==> src/rtl/bus_pkg.sv <==
// Shared bus definitions: address map constants, device ids and arbiter states.
package bus_pkg;

  localparam int          ADDR_W      = 16;
  localparam logic [15:0] REGION_SIZE = 16'h1000;
  localparam int          MAX_REGION  = 6;

  typedef enum logic [2:0] {
    DID_DRAM  = 3'd0,
    DID_DROM  = 3'd1,
    DID_DMAT  = 3'd2,
    DID_DINT  = 3'd3,
    DID_DREG  = 3'd4,
    DID_DEXEC = 3'd5,
    DID_DSPI  = 3'd6,
    DID_NONE  = 3'd7
  } did_t;

  typedef enum logic [1:0] {
    ST_IDLE,
    ST_ADDR,
    ST_WAIT,
    ST_DONE
  } arb_state_t;

  function automatic logic [3:0] region_of(input logic [ADDR_W-1:0] addr);
    return 4'(addr / REGION_SIZE);
  endfunction

endpackage

==> src/rtl/rr_arbiter.sv <==
// Combinational round-robin pick: first set request above the pointer, wrapping.
module rr_arbiter #(
  parameter  int NREQ  = 3,
  localparam int IDX_W = $clog2(NREQ)
) (
  input  logic [NREQ-1:0]  req,
  input  logic [IDX_W-1:0] pointer,
  output logic [NREQ-1:0]  grant,
  output logic [IDX_W-1:0] winner,
  output logic             any_req
);

  logic             found;
  logic [IDX_W-1:0] cand;

  always_comb begin
    grant  = '0;
    winner = '0;
    found  = 1'b0;
    cand   = '0;
    // Walk offsets 1..NREQ so the pointer's own slot is considered last.
    for (int k = 1; k <= NREQ; k++) begin
      cand = IDX_W'((int'(pointer) + k) % NREQ);
      if (!found && req[cand]) begin
        found       = 1'b1;
        grant[cand] = 1'b1;
        winner      = cand;
      end
    end
  end

  assign any_req = |req;

endmodule

==> src/rtl/bus_arbiter.sv <==
// Round-robin owner of the shared bus: grants, drives the access, waits for
// ready or timeout, and returns data/error to the owning requester.
module bus_arbiter
  import bus_pkg::*;
#(
  parameter int NREQ    = 3,
  parameter int TIMEOUT = 16,
  parameter int DATA_W  = 16
) (
  input  logic                   clk,
  input  logic                   rst,
  input  logic [NREQ-1:0]        req,
  input  logic [NREQ-1:0]        req_we,
  input  logic [NREQ*16-1:0]     req_addr,
  input  logic [NREQ*DATA_W-1:0] req_wdata,
  output logic [NREQ-1:0]        gnt,
  output logic [NREQ-1:0]        ack,
  output logic [DATA_W-1:0]      rsp_rdata,
  output logic                   rsp_err,
  output logic                   bus_rd,
  output logic                   bus_wr,
  output logic [15:0]            bus_addr,
  output logic [DATA_W-1:0]      bus_wdata,
  input  logic                   dec_hit,
  input  logic [2:0]             dec_did,
  input  logic                   bus_ready,
  input  logic [DATA_W-1:0]      bus_rdata
);

  localparam int IDX_W = $clog2(NREQ);
  localparam int CNT_W = $clog2(TIMEOUT);

  logic [ADDR_W-1:0] addr_slot  [NREQ];
  logic [DATA_W-1:0] wdata_slot [NREQ];

  generate
    for (genvar gi = 0; gi < NREQ; gi++) begin : g_slot
      assign addr_slot[gi]  = req_addr[gi*ADDR_W +: ADDR_W];
      assign wdata_slot[gi] = req_wdata[gi*DATA_W +: DATA_W];
    end
  endgenerate

  arb_state_t       state_reg;
  logic [IDX_W-1:0] ptr_reg;
  logic [IDX_W-1:0] owner_reg;
  logic             we_reg;
  logic [CNT_W-1:0] cnt_reg;

  logic [NREQ-1:0]  rr_grant;
  logic [IDX_W-1:0] rr_winner;
  logic             rr_any;
  logic [NREQ-1:0]  owner_onehot;
  logic             rom_write;

  rr_arbiter #(.NREQ(NREQ)) u_rr (
    .req     (req),
    .pointer (ptr_reg),
    .grant   (rr_grant),
    .winner  (rr_winner),
    .any_req (rr_any)
  );

  assign owner_onehot = NREQ'(1) << owner_reg;
  assign rom_write    = we_reg && (did_t'(dec_did) == DID_DROM);

  always_ff @(posedge clk or posedge rst) begin
    if (rst) begin
      state_reg <= ST_IDLE;
      ptr_reg   <= IDX_W'(NREQ-1);
      owner_reg <= '0;
      we_reg    <= 1'b0;
      cnt_reg   <= '0;
      gnt       <= '0;
      ack       <= '0;
      rsp_rdata <= '0;
      rsp_err   <= 1'b0;
      bus_rd    <= 1'b0;
      bus_wr    <= 1'b0;
      bus_addr  <= '0;
      bus_wdata <= '0;
    end else begin
      case (state_reg)
        ST_IDLE: begin
          if (rr_any) begin
            owner_reg <= rr_winner;
            ptr_reg   <= rr_winner;
            we_reg    <= req_we[rr_winner];
            gnt       <= rr_grant;
            bus_rd    <= !req_we[rr_winner];
            bus_wr    <= req_we[rr_winner];
            bus_addr  <= addr_slot[rr_winner];
            bus_wdata <= wdata_slot[rr_winner];
            state_reg <= ST_ADDR;
          end
        end
        ST_ADDR: begin
          gnt <= '0;
          // Decode answers combinationally, so misses and ROM writes abort here.
          if (!dec_hit || rom_write) begin
            bus_rd    <= 1'b0;
            bus_wr    <= 1'b0;
            ack       <= owner_onehot;
            rsp_err   <= 1'b1;
            rsp_rdata <= '0;
            state_reg <= ST_DONE;
          end else begin
            cnt_reg   <= '0;
            state_reg <= ST_WAIT;
          end
        end
        ST_WAIT: begin
          if (bus_ready) begin
            bus_rd    <= 1'b0;
            bus_wr    <= 1'b0;
            ack       <= owner_onehot;
            rsp_err   <= 1'b0;
            rsp_rdata <= we_reg ? '0 : bus_rdata;
            state_reg <= ST_DONE;
          end else if (cnt_reg == CNT_W'(TIMEOUT-1)) begin
            bus_rd    <= 1'b0;
            bus_wr    <= 1'b0;
            ack       <= owner_onehot;
            rsp_err   <= 1'b1;
            rsp_rdata <= '0;
            state_reg <= ST_DONE;
          end else begin
            cnt_reg <= cnt_reg + 1'b1;
          end
        end
        ST_DONE: begin
          ack       <= '0;
          rsp_err   <= 1'b0;
          rsp_rdata <= '0;
          state_reg <= ST_IDLE;
        end
        default: state_reg <= ST_IDLE;
      endcase
    end
  end

endmodule

==> config.mk <==
export PLATFORM = ihp-sg13g2
export DESIGN_NAME = bus_arbiter
export DESIGN_NICKNAME = d
export VERILOG_FILES = /design/src/rtl/bus_pkg.sv /design/src/rtl/rr_arbiter.sv /design/src/rtl/bus_arbiter.sv
export SDC_FILE = /design/constraint.sdc
export NUM_CORES = 1
export LEC_CHECK = 0
export BUFFER_PORTS_ARGS = -buffer_cell sg13g2_buf_2
export CAP_MARGIN = 20
export CORE_ASPECT_RATIO = 1.2
export CORE_MARGIN = 22
export CORE_UTILIZATION = 50
export CTS_CLUSTER_DIAMETER = 40
export CTS_CLUSTER_SIZE = 6
export DETAILED_ROUTE_END_ITERATION = 7
export GPL_ROUTABILITY_DRIVEN = 0
export PLACE_DENSITY_LB_ADDON = 0.25
export SETUP_SLACK_MARGIN = 0.1
export SYNTH_ARGS = -nofsm -noshare
export SYNTH_HDL_FRONTEND = slang
export SYNTH_SLANG_ARGS = --single-unit
==> constraint.sdc <==
create_clock -name clk -period 4.8 [get_ports clk]
set_input_delay 0.48 -clock clk [delete_from_list [all_inputs] [get_ports clk]]
set_output_delay 0.48 -clock clk [all_outputs]
set_load 0.1 [all_outputs]
==> results.tsv, run 1 <==
metric	value	unit
outcome	finished with violations	
violations	fanout limit	
antenna_found_initial	0	
io_buffers	181	
critPathSlowestCell	buf_1	
die_w	148	µm
finalSetupViolCount	0	
nFillCells	606	
cts_tree	done	
wl_metal3	7100	µm
grt_pass1_wl	24300	µm
reg2reg_depth	8	
syn-num-nets	516	
layoutNonFillerInstCount	618	
r2r_slack	3090	ps
htree_levels	4	
path_class	primary input to register	
worst_pin_slew	242	ps
netlist_area	0.00646	mm²
ir_drop	5.34	mV
metal2_length	8870	µm
vias	3378	
grt_pass1_vias	3556	
grt_max_degree	17	
final_common_cell	buf_2	
worst_setup_path_start_kind	primary input	
cpPeakStageDelay	260	ps
wl_per_cell	26.3	µm
min_from	rsp_rdata[12]	
clock_sinks	67	
cts_buffers	17	
drv_slew	0	
post-cts-setup-buffers	0	
fin_crit	1770	ps
nNetsFinal	732	
via_per_inst	5.47	
hold_buffers	0	
critPathCaptureType	register	
max_freq	0.564	GHz
r2r-start	ptr_reg[1]	
whs_endpoint	rsp_rdata[12]	
clk_latency	330	ps
grt_remaining_overflow	0	
clk_pin_slew	30	ps
taps	0	
root_buffer	buf_4	
synth_top_area_share	50.8	%
drc_errors	0	
syn_inst	391	
synth-seq-area-share	50.8	%
yosysWarnings	1	
top_regs	bus_addr x16, bus_wdata x16, rsp_rdata x16	
final_cell_mix	181 x buf_2, 75 x inv_1, 67 x dfrbpq_1, 62 x o21ai_1, 41 x buf_1	
critPathMaxFanout	8	
setup_slack	3030	ps
drive_above_1_share	32.4	%
r2r_end	bus_wdata[10]	
required	5010	ps
synthTopCellsByArea	dfrbpq_1 51%, mux2_1 9.8%, o21ai_1 8.7%	
die_h	168	µm
ys_ff_latch	67	
synth.avg_cell_area	16.5	µm²
yosysTopAreaCell	dfrbpq_1	
max_slew_margin	90.3	%
first_pass_iters	4	
rsz0062_at_grt	false	
area_growth	33.4	%
timing.critical_path.mode_cell	buf_1	
clockBufferDepth	2	
dpl.cell_count	588	
place_ws	2710	ps
dp_hpwl	13600	µm
crit_arrival	1990	ps
cp-startpoint	req[0]	
finalSetupTns	0	ps
ant_nets	0	
path_cells	buf_2 -> nor2b_1 -> o21ai_1 -> nand2_2 -> buf_1 -> buf_1 -> buf_1 -> mux2_1 -> a21o_1	
hold_depth	2	
finalWirelength	16300	µm
hold_viol_final	0	
grtUsageTotal	9.00	%
drt_iter0_drc	143	
finClkSkew	4.55	ps
hold_class	register to register	
ys_types	27	
rows	32	
die-area	0.0249	mm²
antennaDiodeCount	0	
dr_wl_metal4	280	µm
pin_count	182	
powerDensity	341	mW/mm²
p_leak	301	nW
fin_crit_sh	36.9	%
core_area	0.0125	mm²
post_cts_resized	0	
maxCapViolations	0	
drv_fanout	1	
start_util	51.7	%
-- logic make-up after synthesis --
kind of cell    after synthesis  share of synthesized area (%)
simple gates                 89                           12.1
buf+inv                      87                           9.02
flops                        67                           50.8
xor+xnor                      1                          0.225
mux                          35                           9.83
compound gates              112                           18.0
-- through the flow --
step | utilization [%] | hold WS [ps] | power [W] | cell area [µm²]
2_1_floorplan | - | 266 | 0.00224 | 6460
3_3_place_gp | 65.3 | 272 | 0.00251 | 8150
3_5_place_dp | 65.3 | 276 | 0.00253 | 8150
4_1_cts | 69.0 | 286 | 0.00296 | 8610
5_1_grt | 69.0 | 293 | 0.00307 | 8610
6_report | 69.0 | 285 | 0.00294 | 8610
-- worst max-delay path, delay by kind of cell --
kind	cells	cell delay (ps)
AO/OA/AOI/OAI	2	250
buffers and inverters	4	800
multiplexers	1	200
AND/OR/NAND/NOR	2	250
-- worst max-delay path by stage --
| stage | to | cells past startpoint |
|---|---|---|
| after floorplan | ack[0] | 1 |
| after global placement | bus_wdata[6] | 9 |
| after detailed placement | bus_wdata[10] | 9 |
| after CTS | bus_wdata[10] | 9 |
| after global routing | bus_wdata[0] | 11 |
| final | bus_wdata[10] | 9 |
-- power by group --
part / total, W / internal [W] / switching [W]
Clock: 0.000419 / 0.000259 / 0.000160
Combinational: 0.00135 / 0.000363 / 0.000991
Sequential: 0.00116 / 0.00108 / 0.0000864
Total: 0.00294 / 0.00170 / 0.00124
-- synth_stat cells --
master / count
nor4_1: 3
a221oi_1: 1
o21ai_1: 62
a21o_1: 38
nor2_2: 1
nor2b_1: 1
nand3_1: 35
buf_2: 8
and2_1: 4
a21oi_1: 8
a22oi_1: 3
mux2_1: 35
nand2_2: 1
nor3_1: 2
nand2_1: 23
nand3b_1: 1
or2_1: 3
nand4_1: 2
and3_1: 1
dfrbpq_1: 67
buf_8: 3
nor2_1: 8
inv_1: 62
nand2b_1: 2
xor2_1: 1
or3_1: 2
buf_1: 14
-- area by class of cell --
type,count,area [µm²],share of cell area (%)
timing repair buffer,222,1940,22.5
sequential,67,3280,38.1
clock buffer,17,392,4.55
inverter,62,337,3.92
clock inverter,13,70.8,0.821
multi-input combinational,237,2590,30.1
-- routing by layer --
layer / up-vias / global-route usage (%) / share of wire, %
Metal1: 1813 / - / -
Metal2: 1514 / 23.2 / 55
Metal3: 51 / 13.8 / 44
Metal4: 0 / 0.0556 / 1.7
Metal5: - / 0 / 0
Note: power is estimated with default switching activity, not from simulation.
==> run 2, diff against run 1 <==
CORE_UTILIZATION = 44   (was 50)
clock period = 1.5 ns   (was 4.8 ns; I/O delays follow)
==> results.tsv, run 2 (synthesis gave the netlist of run 1 again) <==
metric	value	unit	change
outcome	finished with violations		
violations	fanout limit		
switchingPower	0.00406	W	+230%
first_pass_iters	4		unchanged
drive_above_1_share	34.5	%	+2.1 points
ant_nets	0		unchanged
drc_errors	0		unchanged
worst_pin_slew	271	ps	+29.4 ps
seq_area	0.00328	mm²	unchanged
grt_pass1_vias	3712		+4.4%
multiInputGateArea	0.00261	mm²	+0.49%
grt_remaining_overflow	0		unchanged
antenna_found_initial	0		unchanged
htree_levels	4		unchanged
fin_util	63.8	%	-5.2 points
hold_class	primary input to register		
path_class	register to register		
drv_slew	0		unchanged
pwr-share-clk	14.0	%	-0.3 points
internal_power	0.00557	W	+230%
dp_hpwl	14300	µm	+4.8%
die_h	177	µm	+4.9%
clk_latency	330	ps	about the same
swShare	42.1	%	about the same
io_buffers	181		unchanged
critPathCaptureType	register		
final_cell_mix	193 x buf_2, 74 x inv_1, 67 x dfrbpq_1, 62 x o21ai_1, 38 x a21o_1		
clk_pin_slew	30	ps	about the same
rsz0062_at_grt	false		
grt_pass1_wl	26400	µm	+8.9%
wl_per_cell	27.7	µm	+5.4%
nNetsFinal	758		+3.6%
finalSetupViolCount	0		unchanged
final_common_cell	buf_2		
taps	0		unchanged
area_growth	40.2	%	
rows	34		+6.3%
max_slew_margin	89.2	%	-1.2 points
worst_setup_path_start_kind	register		
finClkSkew	2.30	ps	-2.25 ps
die-area	0.0273	mm²	+9.7%
core_area	0.0142	mm²	+14%
ir_drop	21.5	mV	+300%
drv_fanout	1		unchanged
fin_total_pwr	0.00964	W	+230%
required	1720	ps	-3290 ps
nFillCells	735		+21%
cts_buffers	17		unchanged
cts_tree	done		
drt_iter0_drc	186		+30%
layoutNonFillerInstCount	644		+4.2%
place_ws	96.0	ps	-2610 ps
powerDensity	1060	mW/mm²	+210%
finalSetupTns	0	ps	unchanged
crit_arrival	1560	ps	-430 ps
grt_max_degree	17		unchanged
critPathMaxFanout	8		unchanged
p_leak	385	nW	+28%
top_regs	bus_addr x16, bus_wdata x16, rsp_rdata x16		
power.share.sequential	38.8	%	-0.8 points
vias	3514		+4.0%
setup_slack	161	ps	-2870 ps
hold_viol_final	0		unchanged
via_per_inst	5.46		-0.17%
root_buffer	buf_4		
maxCapViolations	0		unchanged
clock_sinks	67		unchanged
die_w	155	µm	+4.6%
pin_count	182		unchanged
finalWirelength	17900	µm	+9.9%
fin_crit	1340	ps	
fin_crit_sh	89.3	%	
max_freq	0.747	GHz	
dpl.cell_count	596		+1.4%
power.share.combinational	47.2	%	+1.1 points
start_util	45.5	%	-6.2 points
antennaDiodeCount	0		unchanged
grtUsageTotal	8.89	%	-0.11 points
clockBufferDepth	2		unchanged
[run 2: cell types whose count changed in the layout (fill, tap and decap cells not counted), moves of 3 or more]
cell,change
buf_4,+4
buf_1,-8
buf_2,+12
buf_8,+3
dlygate4sd3_1,+15
[run 2: final timing paths]
path                               from            end  slack, ps  cells past startpoint
max                          ptr_reg[0]   bus_wdata[5]        160                      8
min                        bus_rdata[2]   rsp_rdata[2]         20                      3
max reg2reg                  ptr_reg[0]   bus_wdata[5]        160                      8
min reg2reg                rsp_rdata[1]   rsp_rdata[1]        290                      2
max in group asynchronous           rst        rsp_err        960                      4
min in group asynchronous           rst  bus_wdata[11]         80                      2
[run 2: final cells by class]
class                   instances  area share [%]
clock inverters                13           0.782
clock buffers                  17            4.33
multi-input cells             237            28.8
repair buffers                248            26.1
inverters                      62            3.75
flip-flops and latches         67            36.3
[run 2: what timing repair did]
| action | 4_1_cts | 5_1_grt |
|---|---|---|
| endpoints found under the hold margin | 15 | 0 |
| endpoints found under the setup margin | 0 | 41 |
| hold buffers | 15 | 0 |
| setup buffers | 0 | 3 |
| resized for setup | 0 | 8 |
[run 2: power groups by stage]
stage                     clock network (W)  registers [W]  logic, W
final                               0.00135        0.00373   0.00455
after global routing                0.00144        0.00379   0.00483
after CTS                           0.00138        0.00373   0.00453
after detailed placement                  0        0.00374   0.00450
after global placement                    0        0.00374   0.00441
after floorplan                           0        0.00572   0.00143
[run 2: metal layers]
metal,routed length (µm),vias to the layer above,global-route usage (%)
Metal1,-,1863,-
Metal2,9820,1575,23.2
Metal3,7550,74,13.3
Metal4,482,2,0.287
Metal5,6,-,0
[run 2: worst max-delay path, cell delays in order, from the launching register on]
cell	delay, ps
dfrbpq_1	210
inv_1	100
a221oi_1	220
buf_1	120
buf_4	120
buf_2	130
nand3_1	140
o21ai_1	80
a21o_1	100
[run 2: stage by stage]
stage	cell area [µm²]	hold slack, ps
6_report	9050	23.9
5_1_grt	9050	19.5
4_1_cts	9000	15.6
3_5_place_dp	8300	275
3_3_place_gp	8300	272
2_1_floorplan	6460	249
==> run 3, diff against run 2 <==
PLACE_DENSITY_LB_ADDON = 0.2   (was 0.25)
==> results.tsv, run 3 (synthesis gave the netlist of run 1 again) <==
metric	value	unit	change
start_util	45.5	%	unchanged
metal2_length	9730	µm	-0.97%
p_leak	380	nW	-1.2%
min_from	bus_rdata[1]		
reg2reg_depth	7		-1
finClkSkew	3.59	ps	+1.29 ps
switchingPower	0.00404	W	-0.45%
ir_drop	13.0	mV	-39%
finalSetupTns	0	ps	unchanged
htree_levels	4		unchanged
drc_errors	0		unchanged
wl_per_cell	26.9	µm	-3.0%
clock_sinks	67		unchanged
grt_pass1_vias	3713		+0.027%
clockBufferDepth	2		unchanged
cts_buffers	17		unchanged
taps	0		unchanged
whs_endpoint	rsp_rdata[1]		
finalWirelength	17300	µm	-2.9%
r2r-start	ptr_reg[1]		
dr_wl_metal4	303	µm	-37%
drt_iter0_drc	132		-29%
cts_tree	done		
die-area	0.0273	mm²	unchanged
violations	fanout limit		
clk_latency	330	ps	about the same
grtUsageTotal	8.59	%	-0.30 points
rsz0062_at_grt	false		
antenna_found_initial	0		unchanged
core_area	0.0142	mm²	unchanged
r2r_slack	230	ps	+70 ps
max_slew_margin	89.7	%	+0.50 points
die_w	155	µm	unchanged
critPathCaptureType	register		
worst_pin_slew	259	ps	-12.4 ps
final_cell_area	0.00913	mm²	+0.82%
placed_cell_area	0.00840	mm²	+1.2%
swShare	41.5	%	-0.61 points
power.share.combinational	47.9	%	+0.7 points
pwr-share-clk	13.8	%	-0.2 points
area_growth	41.4	%	
hold_viol_final	0		unchanged
maxCapViolations	0		unchanged
drv_fanout	1		unchanged
nNetsFinal	759		+0.13%
rows	34		unchanged
wl_metal3	7310	µm	-3.1%
antennaDiodeCount	0		unchanged
top_regs	bus_addr x16, bus_wdata x16, rsp_rdata x16		
die_h	177	µm	unchanged
hold_depth	3		unchanged
grt_max_degree	17		unchanged
final_common_cell	buf_2		
fin_crit	1270	ps	-68.1 ps
drv_slew	0		unchanged
io_buffers	181		unchanged
grt_pass1_wl	25800	µm	-2.3%
finalSetupViolCount	0		unchanged
root_buffer	buf_4		
drive_above_1_share	34.9	%	+0.41 points
r2r_end	bus_wdata[7]		
outcome	finished with violations		
hold_class	primary input to register		
ant_nets	0		unchanged
via_per_inst	5.44		-0.27%
powerDensity	1070	mW/mm²	+0.18%
crit_arrival	1480	ps	-80 ps
clk_pin_slew	30	ps	about the same
fin_total_pwr	0.00973	W	+1.0%
max_freq	0.787	GHz	+5.4%
dp_hpwl	14200	µm	-0.85%
internal_power	0.00569	W	+2.1%
worst_setup_path_start_kind	register		
power.share.sequential	38.3	%	-0.5 points
required	1710	ps	about the same
fin_crit_sh	84.7	%	-4.5 points
dpl.cell_count	599		+0.50%
pin_count	182		unchanged
path_class	register to register		
grt_remaining_overflow	0		unchanged
hold_ws	12.1	ps	-11.8 ps
layoutNonFillerInstCount	645		+0.16%
vias	3510		-0.11%
first_pass_iters	4		unchanged
final_cell_mix	191 x buf_2, 74 x inv_1, 67 x dfrbpq_1, 62 x o21ai_1, 38 x a21o_1		
critPathMaxFanout	8		unchanged
-- run 3: cell count changes in the layout (fill, tap and decap cells not counted) --
cell	previous run	this run
buf_8	19	24
nand2b_2	0	1
buf_4	5	4
buf_2	193	191
dlygate4sd3_1	15	14
nand2b_1	2	1
-- run 3: power groups by stage --
stage	Sequential [W]	Combinational, W	Clock (W)
floorplan	0.00572	0.00143	0
global placement	0.00373	0.00456	0
detailed placement	0.00375	0.00462	0
CTS	0.00374	0.00464	0.00137
global route	0.00380	0.00491	0.00144
finish	0.00373	0.00466	0.00134
-- run 3: worst max path at each step --
stage                from      endpoint  slack, ps  cells past startpoint
2_1_floorplan  ptr_reg[1]  bus_addr[10]        470                      6
3_3_place_gp       req[0]   bus_addr[1]        190                      8
3_5_place_dp       req[0]  bus_addr[10]        130                      8
4_1_cts        ptr_reg[0]  bus_addr[10]        150                      7
5_1_grt        ptr_reg[1]  bus_wdata[7]        140                      7
6_report       ptr_reg[1]  bus_wdata[7]        230                      7
-- run 3: final cells by class --
cell class / count / area [µm²]
sequential: 67 / 3280
multi-input combinational: 237 / 2610
clock buffer: 17 / 392
timing repair buffer: 249 / 2430
clock inverter: 13 / 70.8
fill: 740 / 5060
inverter: 62 / 339
-- run 3: per-stage QoR --
step / util [%] / setup WS [ps]
2_1_floorplan: - / 467
3_3_place_gp: 59.2 / 190
3_5_place_dp: 59.2 / 132
4_1_cts: 64.0 / 149
5_1_grt: 64.3 / 141
6_report: 64.3 / 229
-- run 3: what timing repair did --
action	4_1_cts	5_1_grt
setup buffers	0	2
hold buffers	14	0
gates resized for setup	0	5
endpoints found under the hold margin	14	0
endpoints found under the setup margin	0	30
-- run 3: metal layers --
metal / share of wire, % / GRT usage, %
Metal2: 56 / 22.6
Metal3: 42 / 12.9
Metal4: 1.7 / 0.0506
Metal5: 0 / 0
-- run 3: critical path, stage by stage, from the launching register on --
cell      delay [ps]
dfrbpq_1         220
and2_1           130
a221oi_1          80
buf_2            120
buf_1             80
nor2_2           150
buf_1            220
a21o_1           150
